### src/rtl/stat_counter_bank.sv
// -----------------------------------------------------------------------------
// stat_counter_bank
//
// Bank of NUM_CH independent event counters with a sticky per-channel
// overflow flag and a fixed-latency memory-mapped read port.
//
// Optional feature macro: STAT_CLEAR_ON_READ_EN
//   defined   : a counter read clears that counter and its overflow flag
//               after returning the old value; a bitmap read clears all
//               overflow flags except those set in the same cycle.
//   undefined : reads are non-destructive.
//
// Parameters:
//   NUM_CH   number of counter channels (1..CNT_W)
//   CNT_W    counter width in bits (2..64)
//   ADDR_W   read address width, 2^ADDR_W > NUM_CH
//   SATURATE 1 = hold at all-ones on overflow, 0 = wrap to zero
//
// Ports:
//   clk         rising-edge clock
//   reset       asynchronous active-high reset, clears all state
//   stat_valid  per-channel event strobe, bit i = one event on channel i
//   stat_reset  synchronous bank clear (counters and overflow flags)
//   rd_req      read request, accepted every cycle
//   rd_addr     read address, sampled with rd_req
//   rd_valid    one-cycle response strobe
//   rd_data     response data, holds when rd_valid is low
//   rd_err      address decode error, qualified by rd_valid
//
// Address map:
//   0 .. NUM_CH-1  counter value, zero-extended
//   NUM_CH         overflow bitmap, bit i = overflow flag of channel i
//   above          rd_data = 0, rd_err = 1
// -----------------------------------------------------------------------------
module stat_counter_bank #(
  parameter int NUM_CH   = 4,
  parameter int CNT_W    = 32,
  parameter int ADDR_W   = 8,
  parameter int SATURATE = 1
) (
  input  logic              clk,
  input  logic              reset,
  input  logic [NUM_CH-1:0] stat_valid,
  input  logic              stat_reset,
  input  logic              rd_req,
  input  logic [ADDR_W-1:0] rd_addr,
  output logic              rd_valid,
  output logic [CNT_W-1:0]  rd_data,
  output logic              rd_err
);

  // Read handshake: there is no ready signal. Every cycle with rd_req=1 is a
  // request that is accepted unconditionally; exactly one cycle later
  // rd_valid is high for one cycle with rd_data/rd_err for that address.
  // Responses never stall, so back-to-back requests give back-to-back
  // responses. While rd_valid is low, rd_data/rd_err keep their last value.

  localparam logic [CNT_W-1:0]  TERM_CNT    = '1;
  localparam logic [ADDR_W-1:0] BITMAP_ADDR = ADDR_W'(NUM_CH);

  // ---------------------------------------------------------------------------
  // State
  // ---------------------------------------------------------------------------
  logic [CNT_W-1:0]  cnt_q [NUM_CH];
  logic [CNT_W-1:0]  cnt_d [NUM_CH];
  logic [CNT_W-1:0]  base  [NUM_CH];
  logic [NUM_CH-1:0] ovf_q;
  logic [NUM_CH-1:0] ovf_d;
  logic [NUM_CH-1:0] ovf_evt;

  // Read-side clear controls (all zero when clear-on-read is disabled).
  logic [NUM_CH-1:0] rd_clr;
  logic              bitmap_clr;

  // Read mux outputs, registered into the response.
  logic [CNT_W-1:0]  mux_data;
  logic              mux_err;

  // ---------------------------------------------------------------------------
  // Read-side clear decode
  // ---------------------------------------------------------------------------
`ifdef STAT_CLEAR_ON_READ_EN
  always_comb begin
    rd_clr     = '0;
    bitmap_clr = rd_req && (rd_addr == BITMAP_ADDR);
    for (int i = 0; i < NUM_CH; i++) begin
      rd_clr[i] = rd_req && (rd_addr == ADDR_W'(i));
    end
  end
`else
  always_comb begin
    rd_clr     = '0;
    bitmap_clr = 1'b0;
  end
`endif

  // ---------------------------------------------------------------------------
  // Counter next-state
  // ---------------------------------------------------------------------------
  // A clear-on-read zeroes the counter before the same-cycle event is
  // applied, so that event lands on the fresh counter (value becomes 1) and
  // cannot itself overflow. stat_reset overrides everything.
  always_comb begin
    for (int i = 0; i < NUM_CH; i++) begin
      base[i]    = rd_clr[i] ? '0 : cnt_q[i];
      ovf_evt[i] = stat_valid[i] && (base[i] == TERM_CNT);
      cnt_d[i]   = base[i];
      if (stat_valid[i]) begin
        if (base[i] == TERM_CNT) begin
          cnt_d[i] = (SATURATE != 0) ? TERM_CNT : '0;
        end else begin
          cnt_d[i] = base[i] + CNT_W'(1);
        end
      end
      // Overflow flags are sticky; a clearing read drops the old flag but
      // keeps any overflow that happens in the same cycle.
      ovf_d[i] = ((rd_clr[i] || bitmap_clr) ? 1'b0 : ovf_q[i]) | ovf_evt[i];
      if (stat_reset) begin
        cnt_d[i] = '0;
        ovf_d[i] = 1'b0;
      end
    end
  end

  always_ff @(posedge clk or posedge reset) begin
    if (reset) begin
      for (int i = 0; i < NUM_CH; i++) begin
        cnt_q[i] <= '0;
      end
      ovf_q <= '0;
    end else begin
      for (int i = 0; i < NUM_CH; i++) begin
        cnt_q[i] <= cnt_d[i];
      end
      ovf_q <= ovf_d;
    end
  end

  // ---------------------------------------------------------------------------
  // Read mux: uses the registered (pre-update) values of this cycle.
  // ---------------------------------------------------------------------------
  always_comb begin
    mux_data = '0;
    mux_err  = 1'b0;
    if (rd_addr > BITMAP_ADDR) begin
      mux_err = 1'b1;
    end else if (rd_addr == BITMAP_ADDR) begin
      mux_data = CNT_W'(ovf_q);
    end else begin
      for (int i = 0; i < NUM_CH; i++) begin
        if (rd_addr == ADDR_W'(i)) begin
          mux_data = cnt_q[i];
        end
      end
    end
  end

  // ---------------------------------------------------------------------------
  // Response register
  // ---------------------------------------------------------------------------
  always_ff @(posedge clk or posedge reset) begin
    if (reset) begin
      rd_valid <= 1'b0;
      rd_data  <= '0;
      rd_err   <= 1'b0;
    end else begin
      rd_valid <= rd_req;
      if (rd_req) begin
        rd_data <= mux_data;
        rd_err  <= mux_err;
      end
    end
  end

endmodule

### config.mk
export PLATFORM = asap7
export DESIGN_NAME = stat_counter_bank
export DESIGN_NICKNAME = d
export VERILOG_FILES = /design/src/rtl/stat_counter_bank.sv
export SDC_FILE = /design/constraint.sdc
export NUM_CORES = 1
export LEC_CHECK = 0
export ABC_CLOCK_PERIOD_IN_PS = 1640
export BUFFER_PORTS_ARGS = -buffer_cell BUFx2_ASAP7_75t_R
export CAP_MARGIN = 10
export CELL_PAD_IN_SITES_DETAIL_PLACEMENT = 0
export CELL_PAD_IN_SITES_GLOBAL_PLACEMENT = 1
export CORE_AREA = 1 1 12.7 24.5
export CORNER = WC
export DETAILED_ROUTE_END_ITERATION = 16
export DIE_AREA = 0 0 13.7 25.5
export GPL_TIMING_DRIVEN = 0
export PLACE_DENSITY = 0.95
export SETUP_SLACK_MARGIN = 30.0
export SLEW_MARGIN = 20
export SYNTH_ARGS = -nofsm -noshare
export SYNTH_HDL_FRONTEND = slang
export SYNTH_SLANG_ARGS = --single-unit
### constraint.sdc
# times in ps, capacitances in fF
create_clock -name clk -period 1640 [get_ports clk]
set_clock_uncertainty 10 [all_clocks]
set_input_delay 164 -clock clk [delete_from_list [all_inputs] [get_ports clk]]
set_output_delay 164 -clock clk [all_outputs]
set_load 0.5 [all_outputs]
* Yosys cells after proc, flatten, opt, wreduce, memory -nomap -nowiden
Index checks and enable logic that the tools add are counted.
Widths: inputs -> output; s select.
** Operators by class
- $add $sub $neg :: 4
- $mul :: 0
- Divide/modulo/power cells :: 0
- Magnitude comparators :: 1
- Equality and inequality tests :: 8
- Shift-type cells :: 0
- Muxes and demuxes :: 23
- Bitwise gates (word level) :: 4
- Reductions and logical operators :: 9
** Operators with widths (count)
- $mux 32 :: 18
- $add 32x1->32 const B :: 4
- $eq 32x32->1 const B :: 4
- $eq 8x2->1 const B :: 2
- $eq 8x1->1 const B :: 1
- $eq 8x3->1 const B :: 1
- $gt 8x3->1 const B :: 1
- $logic_not 8->1 :: 1
- $reduce_bool 2->1 :: 4
- $mux 1 :: 5
- $logic_and 1x1->1 :: 4
- $or 1x1->1 :: 4
** Storage, ports and cells
- Register bits after elaboration :: 166
- Latch bits :: 0
- RAM bits :: 0
- Bits in read-only memories :: 0
- Logic and storage cells :: 57
- Memories kept :: 0

* Depth between registers and ports, before layout
Gate-level depths: netlist of run 1.
- Depth in word-level cells :: 7
- Mapped depth :: 8
- Mapped depth without buffers :: 5

* Worst setup path after synthesis of run 1
OpenSTA, ideal clock, no wires.
- Path kind :: flip-flop to flip-flop
- Start point :: register cnt_q[0] in the netlist's numbering
- End point :: register cnt_q[29] in the netlist's numbering
- Library setup time :: 10.6 ps
- Arrival time :: 539.6 ps
- Data required time :: 1619.4 ps
- Slack :: 1079.8 ps
- Stages on the path, launching flop included :: 9
- Path buffers :: 3
- Period minus slack after synthesis :: 560.2 ps
- Path through :: DFFASRHQNx1 -> OR5x2 -> OR3x1 -> BUFx6f -> OR3x1 -> BUFx6f -> OR5x1 -> OA211x2 -> BUFx6f
** On the way
- Longest elaborated chain between the ends :: 4
** RTL lines
- start, declared :: line 64 : logic [CNT_W-1:0] cnt_q [NUM_CH];
- start signal, assigned by index :: line 133 : cnt_q[i] <= cnt_d[i];
- $add 32x1->32 or $eq 32x32->1 (tied branches) :: line 112, 109
- $mux 32 * :: line 109 : if (base[i] == TERM_CNT) begin
- $mux 32 * :: line 108 : if (stat_valid[i]) begin
- $mux 32 * :: line 118 : if (stat_reset) begin
Mark *: on every way between the ends. The rest lies on a longest branch, timed or not. The select of a mux whose other input is x is not followed.
A chain may end at the register's enable or synchronous reset.

* Worst setup path after layout of run 1
Ends and elaborated chain as after synthesis.

==> impl_results.md, run 1 <==
* Worst slew margin at 57.79%
* Critical-path top delay cell: DFFASRHQNx1
* CTS Sinks at 166
* Worst path bufs/invs at 3
* FF/Latch Area at 62.93 um2
* Leak Pwr at 1691 nW
* Register-to-Register Path Depth at 8
* Delay-heaviest family, CP: simple AND/OR/NAND/NOR gates
* Cell Pwr Density at 1053 nW/um2
* Register area share after synthesis at 42.61%
* Nets at 1264
* DP Cell Count at 1401
* Arrival time worst endpoint at 697 ps
* Rows at 86
* Detailed Routing Iterations Pass 1 at 4
* Top_reg_cell synth: DFFASRHQNx1
* R2r endpoint: cnt_q[29]$_DFFE_PP0P_
* Data required, critical path at 1734 ps
* Die extent in y at 25.50 um
* CTS clk-pin slew, worst paths at 20 ps
* Slew @ Worst Pin at 135.1 ps
* Vias in the first global route at 10030
* Most used cell, CP: BUFx6f
* CTS Buf Count at 17
* Fraction of layout cells with a size suffix above 1 at 28.59%
* FF-to-FF Start: cnt_q[0]$_DFFE_PP0P_
* Max Cap Viol at 0
* Antenna diode count at 0
* Via count at 11400
* Clock root cell: BUFx8
* Mean post-synth cell area at 0.1462 um2
* Post-CTS sizing at 0
* H-tree lvl count at 4
* Post-DR wirelength/cell at 2.716 um
* Synth unique cells at 39
* Number of synthesis warnings at 1
* CTS tree: done
* R2R Setup Slk at 1037 ps
* Synth Register Bits at 166
* First-pass GRT wire length at 5739 um
* Postcts setup bufs at 0
* Crit path cell chain: OR5x2 > OR3x1 > BUFx6f > OR3x1 > BUFx6f > OR5x1 > OA211x2 > BUFx6f
* Critical Path Stages at 8
* Final wirelength at 3887 um
* Die area at 349.4 um2
* # DRC at 0
* Fill cells at 1450
* GR Util All Layers at 13.49%
* Final hold viol count at 0
* Hold Crit Class: in -> async
* Top achievable clock speed at 1657 MHz
* Vias per std cell at 7.969
* Unrepaired setup endpoints after global routing: no
* Status: finished, final reports clean
* Total I/O pin count at 50
* Initial DRC count at 367
* RD Place Congestion at 0.6023
* Synth Instances at 1010
* Maximum net fanout on the critical path at 9
* Min Tclk post-route at 603.5 ps
* Die W at 13.70 um
* Max clock buf depth at 2
* Clock latency on the worst-skew pair at 119 ps
* Cell Count, Final, Fillers Out at 1431
* Core ar. at 270.8 um2
* HPWL Detailed at 3059 um
* Final core utilization at 63.52%
* P&R area growth vs syn at 16.51%
* Mapped Area at 147.7 um2
* Crit Path Class: reg -> reg
* Max incr delay on CP at 128 ps
* Cts hold-fix bufs at 0
* Remaining antenna violation count after routing at 0
* VDD IR max at 0.6389 mV
* Max Transition Viols Final at 0
* Area of the multi-input gates at 73.00 um2
* Critical Path End Type: flip-flop
* Asr flop ratio synth at 100.0%
* Largest net degree at the start of global routing at 32
* Port Buffers at 48
* # setup viols final at 0
* Remaining Overflow, GRT at 0
* Initial core utilization at 54.52%
* Crit start category: flip-flop
* Final Cycle Share at 36.80%
* TNS Setup at 0 ps
-- power breakdown --
part,internal (W),switching (W)
combinational,0.00000582,0.0000124
clock,0.0000637,0.0000392
sequential,0.0000568,0.00000151
-- area by class of cell --
| class | instances | share of cell area [%] |
|---|---|---|
| plain buffers | 99 | 4.331 |
| multi-input cells | 647 | 42.43 |
| clock buffers | 23 | 3.593 |
| flip-flops and latches | 166 | 36.58 |
| repair buffers | 54 | 3.119 |
| clock inverters | 7 | 0.3220 |
| well taps | 172 | 2.915 |
| tie cells | 166 | 4.220 |
| inverters | 97 | 2.492 |
-- Yosys cell counts, types with 20 or more instances --
| master | count | area share, % |
|---|---|---|
| AND3x1 | 58 | 3.4 |
| AO21x1 | 50 | 3.0 |
| AOI211x1 | 23 | 2.7 |
| AOI21x1 | 35 | 2.8 |
| AOI221x1 | 21 | 2.9 |
| BUFx2 | 95 | 4.7 |
| DFFASRHQNx1 | 166 | 43 |
| INVx1 | 97 | 2.9 |
| NAND2x1 | 23 | 1.4 |
| NOR2x1 | 39 | 2.3 |
| OA211x2 | 31 | 2.4 |
| OA21x2 | 20 | 1.4 |
| OA22x2 | 53 | 5.2 |
| OAI21x1 | 25 | 2.0 |
| OR2x2 | 23 | 1.4 |
| OR3x1 | 85 | 5.0 |
| OR4x1 | 48 | 3.3 |
| OR5x1 | 21 | 1.7 |
-- how the worst max path moves through the flow --
stage                     slack, ps                 endpoint                 start
after floorplan                 669     cnt_q[0]$_DFFE_PP0P_                 reset
after global placement          403   rd_data[6]$_DFFE_PP0P_                 reset
after detailed placement       1012  rd_data[22]$_DFFE_PP0P_            rd_addr[3]
after CTS                      1045    cnt_q[29]$_DFFE_PP0P_  cnt_q[0]$_DFFE_PP0P_
after global routing           1032    cnt_q[29]$_DFFE_PP0P_  cnt_q[0]$_DFFE_PP0P_
final                          1037    cnt_q[29]$_DFFE_PP0P_  cnt_q[0]$_DFFE_PP0P_
-- per-layer routing --
metal  global-route usage [%]  wire (um)  vias to the layer above
M1                          -          -                     3984
M3                      33.98       2342                      831
M7                          0          0                        -
M6                          0          0                        0
M5                      4.419        156                        0
M2                      23.77       1034                     6464
M4                      2.459        354                      124
-- sequential cells by signal (all words and copies together), names as in the netlist --
| signal | count |
|---|---|
| rd_err | 1 |
| rd_data | 32 |
| cnt_q | 128 |
| ovf_q | 4 |
| rd_valid | 1 |
-- kinds of logic after synthesis --
kind of cell	Yosys count	synth area share, %
flip-flops	166	42.61
buffers and inverters	196	7.919
XOR/XNOR	18	1.955
AO/OA/AOI/OAI	280	24.77
AND/OR/NAND/NOR	349	22.71
other	1	0.02962
-- placed cells by master (no fill, tap or decap), types with 3 or more instances in the layout --
cell	Yosys	routed
BUFx8	0	4
BUFx6f	3	3
NAND2x1	23	23
NOR3x1	15	15
XOR2x2	15	15
OR4x1	48	48
AO221x1	9	9
BUFx2	95	145
AOI21x1	35	35
TIEHIx1	1	166
AO32x1	4	4
BUFx16f	0	21
AND2x2	15	15
OR3x1	85	85
OR2x2	23	23
AOI221x1	21	21
OA222x2	3	3
OA22x2	53	53
OAI21x1	25	25
AO21x1	50	50
DFFASRHQNx1	166	166
AOI211x1	23	23
AO31x2	3	3
XNOR2x2	3	3
OR4x2	5	5
AND5x1	3	3
OA21x2	20	20
INVx3	0	5
AND3x1	58	58
INVx1	97	96
AND4x1	9	9
NOR2x1	39	39
OA211x2	31	31
OR5x1	21	21
-- per-stage QoR --
stage / total power [W] / hold slack [ps] / setup slack [ps] / cell area [um2]
detailed placement: 0.00007904 / 72.64 / 1012 / 165.3
global route: 0.0001855 / 43.91 / 1032 / 172.0
global placement: 0.00007789 / 72.13 / 402.8 / 163.4
CTS: 0.0001812 / 45.33 / 1045 / 172.0
floorplan: 0.00007263 / 69.02 / 669.3 / 154.9
finish: 0.0001812 / 47.68 / 1037 / 172.0
(Power assumes the default switching activity.)
==> run 2: changes to the inputs <==
--- a/config.mk
+++ b/config.mk
@@ -5,17 +5,17 @@
 export SDC_FILE = /design/constraint.sdc
 export NUM_CORES = 1
 export LEC_CHECK = 0
-export ABC_CLOCK_PERIOD_IN_PS = 1640
+export ABC_CLOCK_PERIOD_IN_PS = 540
 export BUFFER_PORTS_ARGS = -buffer_cell BUFx2_ASAP7_75t_R
 export CAP_MARGIN = 10
 export CELL_PAD_IN_SITES_DETAIL_PLACEMENT = 0
 export CELL_PAD_IN_SITES_GLOBAL_PLACEMENT = 1
-export CORE_AREA = 1 1 12.7 24.5
+export CORE_AREA = 1 1 13.8 26.7
 export CORNER = WC
 export DETAILED_ROUTE_END_ITERATION = 16
-export DIE_AREA = 0 0 13.7 25.5
+export DIE_AREA = 0 0 14.8 27.7
 export GPL_TIMING_DRIVEN = 0
-export PLACE_DENSITY = 0.95
+export PLACE_DENSITY = 0.9
 export SETUP_SLACK_MARGIN = 30.0
 export SLEW_MARGIN = 20
 export SYNTH_ARGS = -nofsm -noshare
==> constraint.sdc (replaced) <==
# times in ps, capacitances in fF
create_clock -name clk -period 540 [get_ports clk]
set_clock_uncertainty 10 [all_clocks]
set_input_delay 54 -clock clk [delete_from_list [all_inputs] [get_ports clk]]
set_output_delay 54 -clock clk [all_outputs]
set_load 0.5 [all_outputs]
==> impl_results.md, run 2 (same netlist as run 1, synthesis figures left out) <==
* Max Cap Viol at 0 (unchanged)
* Max incr delay on CP at 103 ps (-25 ps)
* WHS at 10.20 ps (-37.49 ps)
* Vias per std cell at 7.825 (-1.8%)
* Worst setup margin at -9.578 ps (-1046 ps)
* Leak Pwr at 1930 nW (+14%)
* Hold path depth at 3
* P&R area growth vs syn at 24.17%
* Die area at 410.0 um2 (+17%)
* Total power at 0.0005674 W (+210%)
* Commonest non-fill, non-tap cells in the layout: BUFx2, DFFASRHQNx1, TIEHIx1, INVx1, OR3x1
* Data required, critical path at 636 ps (-1098 ps)
* Initial core utilization at 45.65% (-8.9 points)
* TNS Setup at -25.80 ps (-25.80 ps)
* Hold Path End: cnt_q[57]$_DFFE_PP0P_
* Post-DR wirelength/cell at 2.831 um (+4.2%)
* H-tree lvl count at 4 (unchanged)
* Delay-heaviest family, CP: simple AND/OR/NAND/NOR gates
* Worst slew margin at 55.24% (-2.5 points)
* Total I/O pin count at 50 (unchanged)
* GR Util All Layers at 13.04% (-0.46 points)
* Cell Pwr Density at 3095 nW/um2 (+190%)
* Rows at 94 (+9.3%)
* Clock root cell: BUFx8
* First-pass GRT wire length at 6348 um (+11%)
* CTS clk-pin slew, worst paths at 21 ps (+2 ps)
* Remaining Overflow, GRT at 0 (unchanged)
* Final wirelength at 4402 um (+13%)
* Area of the multi-input gates at 73.57 um2 (+0.78%)
* Via count at 12170 (+6.7%)
* Fraction of layout cells with a size suffix above 1 at 35.19% (+6.6 points)
* Port Buffers at 48 (unchanged)
* Crit start category: flip-flop
* Leading cell type in the layout, fill and taps excluded: BUFx2
* Crit path cell chain: OR5x2 > OR3x1 > BUFx6f > BUFx6f > OR3x1 > BUFx6f > OR3x1 > OA211x2 > BUFx3
* Leading registers by flop count: cnt_q x128, rd_data x32, ovf_q x4
* Nets at 1370 (+8.4%)
* Vias in the first global route at 10640 (+6.1%)
* Dpl cell area at 165.7 um2 (+0.23%)
* Antenna diode count at 0 (unchanged)
* # DRC at 0 (unchanged)
* Die extent in y at 27.70 um (+8.6%)
* FF/Latch Area at 62.93 um2 (unchanged)
* Register-to-Register Path Depth at 9 (+1)
* Hold Crit Class: in -> reg
* Max clock buf depth at 2 (unchanged)
* DP Cell Count at 1415 (+1.0%)
* Unrepaired setup endpoints after global routing: yes
* Crit Path Class: reg -> reg
* Final Cycle Share at 101.8% (+65 points)
* Detailed Routing Iterations Pass 1 at 4 (unchanged)
* FF-to-FF Start: cnt_q[7]$_DFFE_PP0P_
* Remaining antenna violation count after routing at 0 (unchanged)
* Design area at 183.4 um2 (+6.6%)
* Final hold viol count at 0 (unchanged)
* Max FFs per register at 128 (unchanged)
* CTS tree: done
* HPWL Detailed at 3271 um (+6.9%)
* Reg with most FFs: cnt_q
* Initial DRC count at 248 (-32%)
* # setup viols final at 5 (+5)
* Failing checks: negative setup slack
* Cell Count, Final, Fillers Out at 1555 (+8.7%)
* Critical Path End Type: flip-flop
* Maximum net fanout on the critical path at 5 (-4)
* R2R Setup Slk at -10 ps (-1046 ps)
* Max Transition Viols Final at 0 (unchanged)
* Top achievable clock speed at 1820 MHz (+9.8%)
* Fill cells at 1640 (+13%)
* Min Tclk post-route at 549.6 ps (-53.91 ps)
* Hold Crit Start: stat_reset
* Die W at 14.80 um (+8.0%)
* CTS Sinks at 166 (unchanged)
* Critical-path top delay cell: OR5x2
* R2r endpoint: cnt_q[20]$_DFFE_PP0P_
* RD Place Congestion at 0.5825 (-3.3%)
* Clock latency on the worst-skew pair at 118 ps (about the same)
* VDD IR max at 2.250 mV (+250%)
* Slew @ Worst Pin at 143.2 ps (+8.153 ps)
* Largest net degree at the start of global routing at 47 (+47%)
* Status: finished, violations left
* CTS Buf Count at 17 (unchanged)
* Worst path bufs/invs at 4 (+1)
* Arrival time worst endpoint at 645 ps (-52 ps)
* Core ar. at 323.4 um2 (+19%)
[run 2: layer usage]
layer  part of all wire [%]  routed length [um]  GRT usage, %
M5                      5.4                 238         4.922
M6                        0                   0             0
M4                      8.8                 387         2.406
M3                       61                2671         32.64
M7                        0                   0             0
M2                       25                1105         22.19
[run 2: stage by stage]
step | utilization [%] | setup WS (ps)
after CTS | 55.85 | -8.573
after global placement | 50.78 | -75.31
final | 56.69 | -9.578
after detailed placement | 51.23 | -48.58
after floorplan | - | -17.72
after global routing | 56.69 | -14.50
[run 2: power breakdown]
group          leakage, nW   total, W  internal [W]  switching, W
combinational         1470  0.0000612     0.0000193     0.0000404
clock                  149   0.000330      0.000187      0.000143
sequential             315   0.000176      0.000172    0.00000333
total                 1930   0.000567      0.000379      0.000186
[run 2: worst max-delay path by stage]
| stage | from | end | slack, ps | cells after the start |
|---|---|---|---|---|
| 6_report | cnt_q[7]$_DFFE_PP0P_ | cnt_q[20]$_DFFE_PP0P_ | -10 | 9 |
| 2_1_floorplan | cnt_q[0]$_DFFE_PP0P_ | cnt_q[29]$_DFFE_PP0P_ | -18 | 8 |
| 3_5_place_dp | cnt_q[0]$_DFFE_PP0P_ | cnt_q[29]$_DFFE_PP0P_ | -49 | 8 |
| 4_1_cts | cnt_q[1]$_DFFE_PP0P_ | cnt_q[30]$_DFFE_PP0P_ | -9 | 8 |
| 3_3_place_gp | reset | rd_data[12]$_DFFE_PP0P_ | -75 | 2 |
| 5_1_grt | cnt_q[7]$_DFFE_PP0P_ | cnt_q[20]$_DFFE_PP0P_ | -14 | 9 |
[run 2: what timing repair did]
| item | 4_1_cts | 5_1_grt |
|---|---|---|
| setup buffers | 71 | 29 |
| pin swaps | 26 | 26 |
| gates cloned | 0 | 1 |
| hold buffers | 7 | 0 |
| endpoints found under the hold margin | 76 | 0 |
| resized for setup | 30 | 17 |
| endpoints found under the setup margin | 107 | 75 |
[run 2: final cells by class]
| cell class | count | area share, % |
|---|---|---|
| well taps | 188 | 2.990 |
| flip-flops and latches | 166 | 34.32 |
| clock buffers | 18 | 3.006 |
| plain buffers | 99 | 4.540 |
| multi-input cells | 647 | 40.12 |
| repair buffers | 160 | 7.355 |
| clock inverters | 14 | 1.352 |
| tie cells | 166 | 3.960 |
| inverters | 97 | 2.354 |
[run 2: worst reg2reg max path, delay by kind of cell (launching register included)]
kind | cells | stage delay, ps
flops | 1 | 98
simple gates | 4 | 259
compound gates | 1 | 52
buf+inv | 4 | 120
==> run 3: changes to the inputs <==
--- a/config.mk
+++ b/config.mk
@@ -10,12 +10,12 @@
 export CAP_MARGIN = 10
 export CELL_PAD_IN_SITES_DETAIL_PLACEMENT = 0
 export CELL_PAD_IN_SITES_GLOBAL_PLACEMENT = 1
-export CORE_AREA = 1 1 13.8 26.7
+export CORE_AREA = 1 1 19.1 19.3
 export CORNER = WC
 export DETAILED_ROUTE_END_ITERATION = 16
-export DIE_AREA = 0 0 14.8 27.7
+export DIE_AREA = 0 0 20.1 20.3
 export GPL_TIMING_DRIVEN = 0
-export PLACE_DENSITY = 0.9
+export PLACE_DENSITY = 0.89
 export SETUP_SLACK_MARGIN = 30.0
 export SLEW_MARGIN = 20
 export SYNTH_ARGS = -nofsm -noshare
==> impl_results.md, run 3 (same netlist as run 1, synthesis figures left out) <==
* Status: finished, violations left
* Failing checks: negative setup slack
* Top achievable clock speed at 1846 MHz (+1.5%)
* Leading cell type in the layout, fill and taps excluded: BUFx2
* Pre-CTS setup slack at -37.20 ps (+11.38 ps)
* First-pass GRT wire length at 5849 um (-7.9%)
* Die W at 20.10 um (+36%)
* P&R area growth vs syn at 20.26%
* Antenna diode count at 0 (unchanged)
* HPWL Detailed at 2856 um (-13%)
* Unrepaired setup endpoints after global routing: yes
* Critical-path top delay cell: DFFASRHQNx1
* Die extent in y at 20.30 um (-27%)
* CTS clk-pin slew, worst paths at 28 ps (+7 ps)
* Die area at 408.0 um2 (-0.47%)
* Fraction of layout cells with a size suffix above 1 at 34.34% (-0.84 points)
* H-tree lvl count at 4 (unchanged)
* Hold Crit Class: in -> async
* Remaining Overflow, GRT at 0 (unchanged)
* Max Cap Viol at 0 (unchanged)
* Cell Pwr Density at 2719 nW/um2 (-12%)
* Cell Count, Final, Fillers Out at 1488 (-4.3%)
* Initial DRC count at 368 (+48%)
* Power share of the clock group at 51.5% (-6.7 points)
* Design area at 177.6 um2 (-3.1%)
* Max FFs per register at 128 (unchanged)
* Data required, critical path at 653 ps (+17 ps)
* Via count at 11890 (-2.3%)
* Max clock buf depth at 2 (unchanged)
* Clock latency on the worst-skew pair at 131 ps (+13 ps)
* Crit Path Class: reg -> reg
* Final hold viol count at 0 (unchanged)
* Min Tclk post-route at 541.7 ps (-7.918 ps)
* Dpl cell area at 164.0 um2 (-1.0%)
* Most used cell, CP: BUFx6f
* Arrival time worst endpoint at 654 ps (+9 ps)
* Vias in the first global route at 10180 (-4.4%)
* Rows at 67 (-29%)
* Final wirelength at 3959 um (-10%)
* DP Cell Count at 1361 (-3.8%)
* Post-DR wirelength/cell at 2.661 um (-6.0%)
* Detailed Routing Iterations Pass 1 at 4 (unchanged)
* Total I/O pin count at 50 (unchanged)
* CTS Sinks at 166 (unchanged)
* Total power at 0.0004829 W (-15%)
* Worst path bufs/invs at 3 (-1)
* CTS Buf Count at 17 (unchanged)
* Reg with most FFs: cnt_q
* Core ar. at 326.3 um2 (+0.87%)
* GR Util All Layers at 11.63% (-1.4 points)
* Slew @ Worst Pin at 155.0 ps (+11.75 ps)
* Comb pwr share at 12.1% (+1.3 points)
* # DRC at 0 (unchanged)
* Sequential Power Share at 36.4% (+5.4 points)
* Remaining antenna violation count after routing at 0 (unchanged)
* # setup viols final at 2 (-3)
* Leading registers by flop count: cnt_q x128, rd_data x32, ovf_q x4
* Clock root cell: BUFx4
* VDD IR max at 1.650 mV (-27%)
* Largest net degree at the start of global routing at 42 (-11%)
* Port Buffers at 48 (unchanged)
* WHS at 4.057 ps (-6.139 ps)
* Vias per std cell at 7.989 (+2.1%)
* P_int at 0.0003198 W (-16%)
* Worst setup margin at -1.659 ps (+7.919 ps)
* Delay-heaviest family, CP: simple AND/OR/NAND/NOR gates
* Worst slew margin at 51.57% (-3.7 points)
* Max Transition Viols Final at 0 (unchanged)
* Sw Ratio at 33.41% (+0.58 points)
* Commonest non-fill, non-tap cells in the layout: BUFx2, DFFASRHQNx1, TIEHIx1, INVx1, OR3x1
* Nets at 1358 (-0.88%)
* Final Cycle Share at 100.3% (-1.5 points)
* CTS tree: done
* Critical Path End Type: flip-flop
* Crit start category: flip-flop
* Max incr delay on CP at 107 ps (+4 ps)
* Leak Pwr at 1834 nW (-5.0%)
* Crit path cell chain: OR5x2 > OR3x1 > BUFx6f > OR3x1 > BUFx6f > OR5x1 > OA211x2 > BUFx6f
* Switch Pwr at 0.0001613 W (-13%)
* RD Place Congestion at 0.6075 (+4.3%)
* Initial core utilization at 45.26% (-0.40 points)
* Maximum net fanout on the critical path at 6 (+1)
run 3: final cells by class:
type,count,area (um2)
clock inverters,11,1.531
flip-flops and latches,166,62.93
tie cells,166,7.261
clock buffers,20,3.951
repair buffers,148,12.16
inverters,97,4.316
fillers,1695,148.7
multi-input cells,647,73.41
plain buffers,99,8.121
well taps,134,3.907
run 3: power by group through the flow:
stage / combinational, W / clock [W] / sequential [W]
global placement: 0.0000513 / 0 / 0.000181
floorplan: 0.0000374 / 0 / 0.000180
detailed placement: 0.0000541 / 0 / 0.000181
global route: 0.0000615 / 0.000258 / 0.000176
CTS: 0.0000576 / 0.000250 / 0.000176
finish: 0.0000583 / 0.000249 / 0.000176
run 3: layer usage:
layer	routed length (um)	vias up	GRT usage, %	part of all wire, %
M1	-	4172	-	-
M7	0	-	0	0
M5	95	4	2.352	2.4
M2	1316	6660	26.74	33
M6	4	0	0	0.10
M4	494	101	2.792	12
M3	2048	950	24.65	52
run 3: path summary, 6_finish.rpt:
path                                         from                      to  slack [ps]  cells past startpoint
max in group asynchronous                   reset   cnt_q[53]$_DFFE_PP0P_         406                      6
hold reg to reg            rd_data[2]$_DFFE_PP0P_  rd_data[2]$_DFFE_PP0P_          72                      1
min in group clk                    stat_valid[3]   cnt_q[15]$_DFFE_PP0P_           9                      4
setup / recovery             cnt_q[2]$_DFFE_PP0P_   cnt_q[29]$_DFFE_PP0P_          -2                      8
hold / removal                              reset   cnt_q[64]$_DFFE_PP0P_           4                      5
setup reg to reg             cnt_q[2]$_DFFE_PP0P_   cnt_q[29]$_DFFE_PP0P_          -2                      8
run 3: what timing repair did:
| item | CTS | global route |
|---|---|---|
| setup buffers | 58 | 28 |
| pin swaps | 23 | 22 |
| resized for setup | 18 | 13 |
| gates cloned | 0 | 0 |
| hold endpoints to repair | 95 | 0 |
| endpoints found under the setup margin | 96 | 68 |
| hold buffers | 10 | 0 |
run 3: worst register-to-register path: stages (launching register included):
cell and delay, ps:
DFFASRHQNx1 107, OR5x2 96, OR3x1 54, BUFx6f 32
OR3x1 47, BUFx6f 30, OR5x1 76, OA211x2 55
BUFx6f 27
run 3: stage by stage:
stage | utilization [%] | setup TNS, ps
floorplan | - | -17.72
global placement | 49.85 | -10546
detailed placement | 50.26 | -210.0
CTS | 53.71 | -3.003
global route | 54.43 | -11.64
finish | 54.43 | -2.825
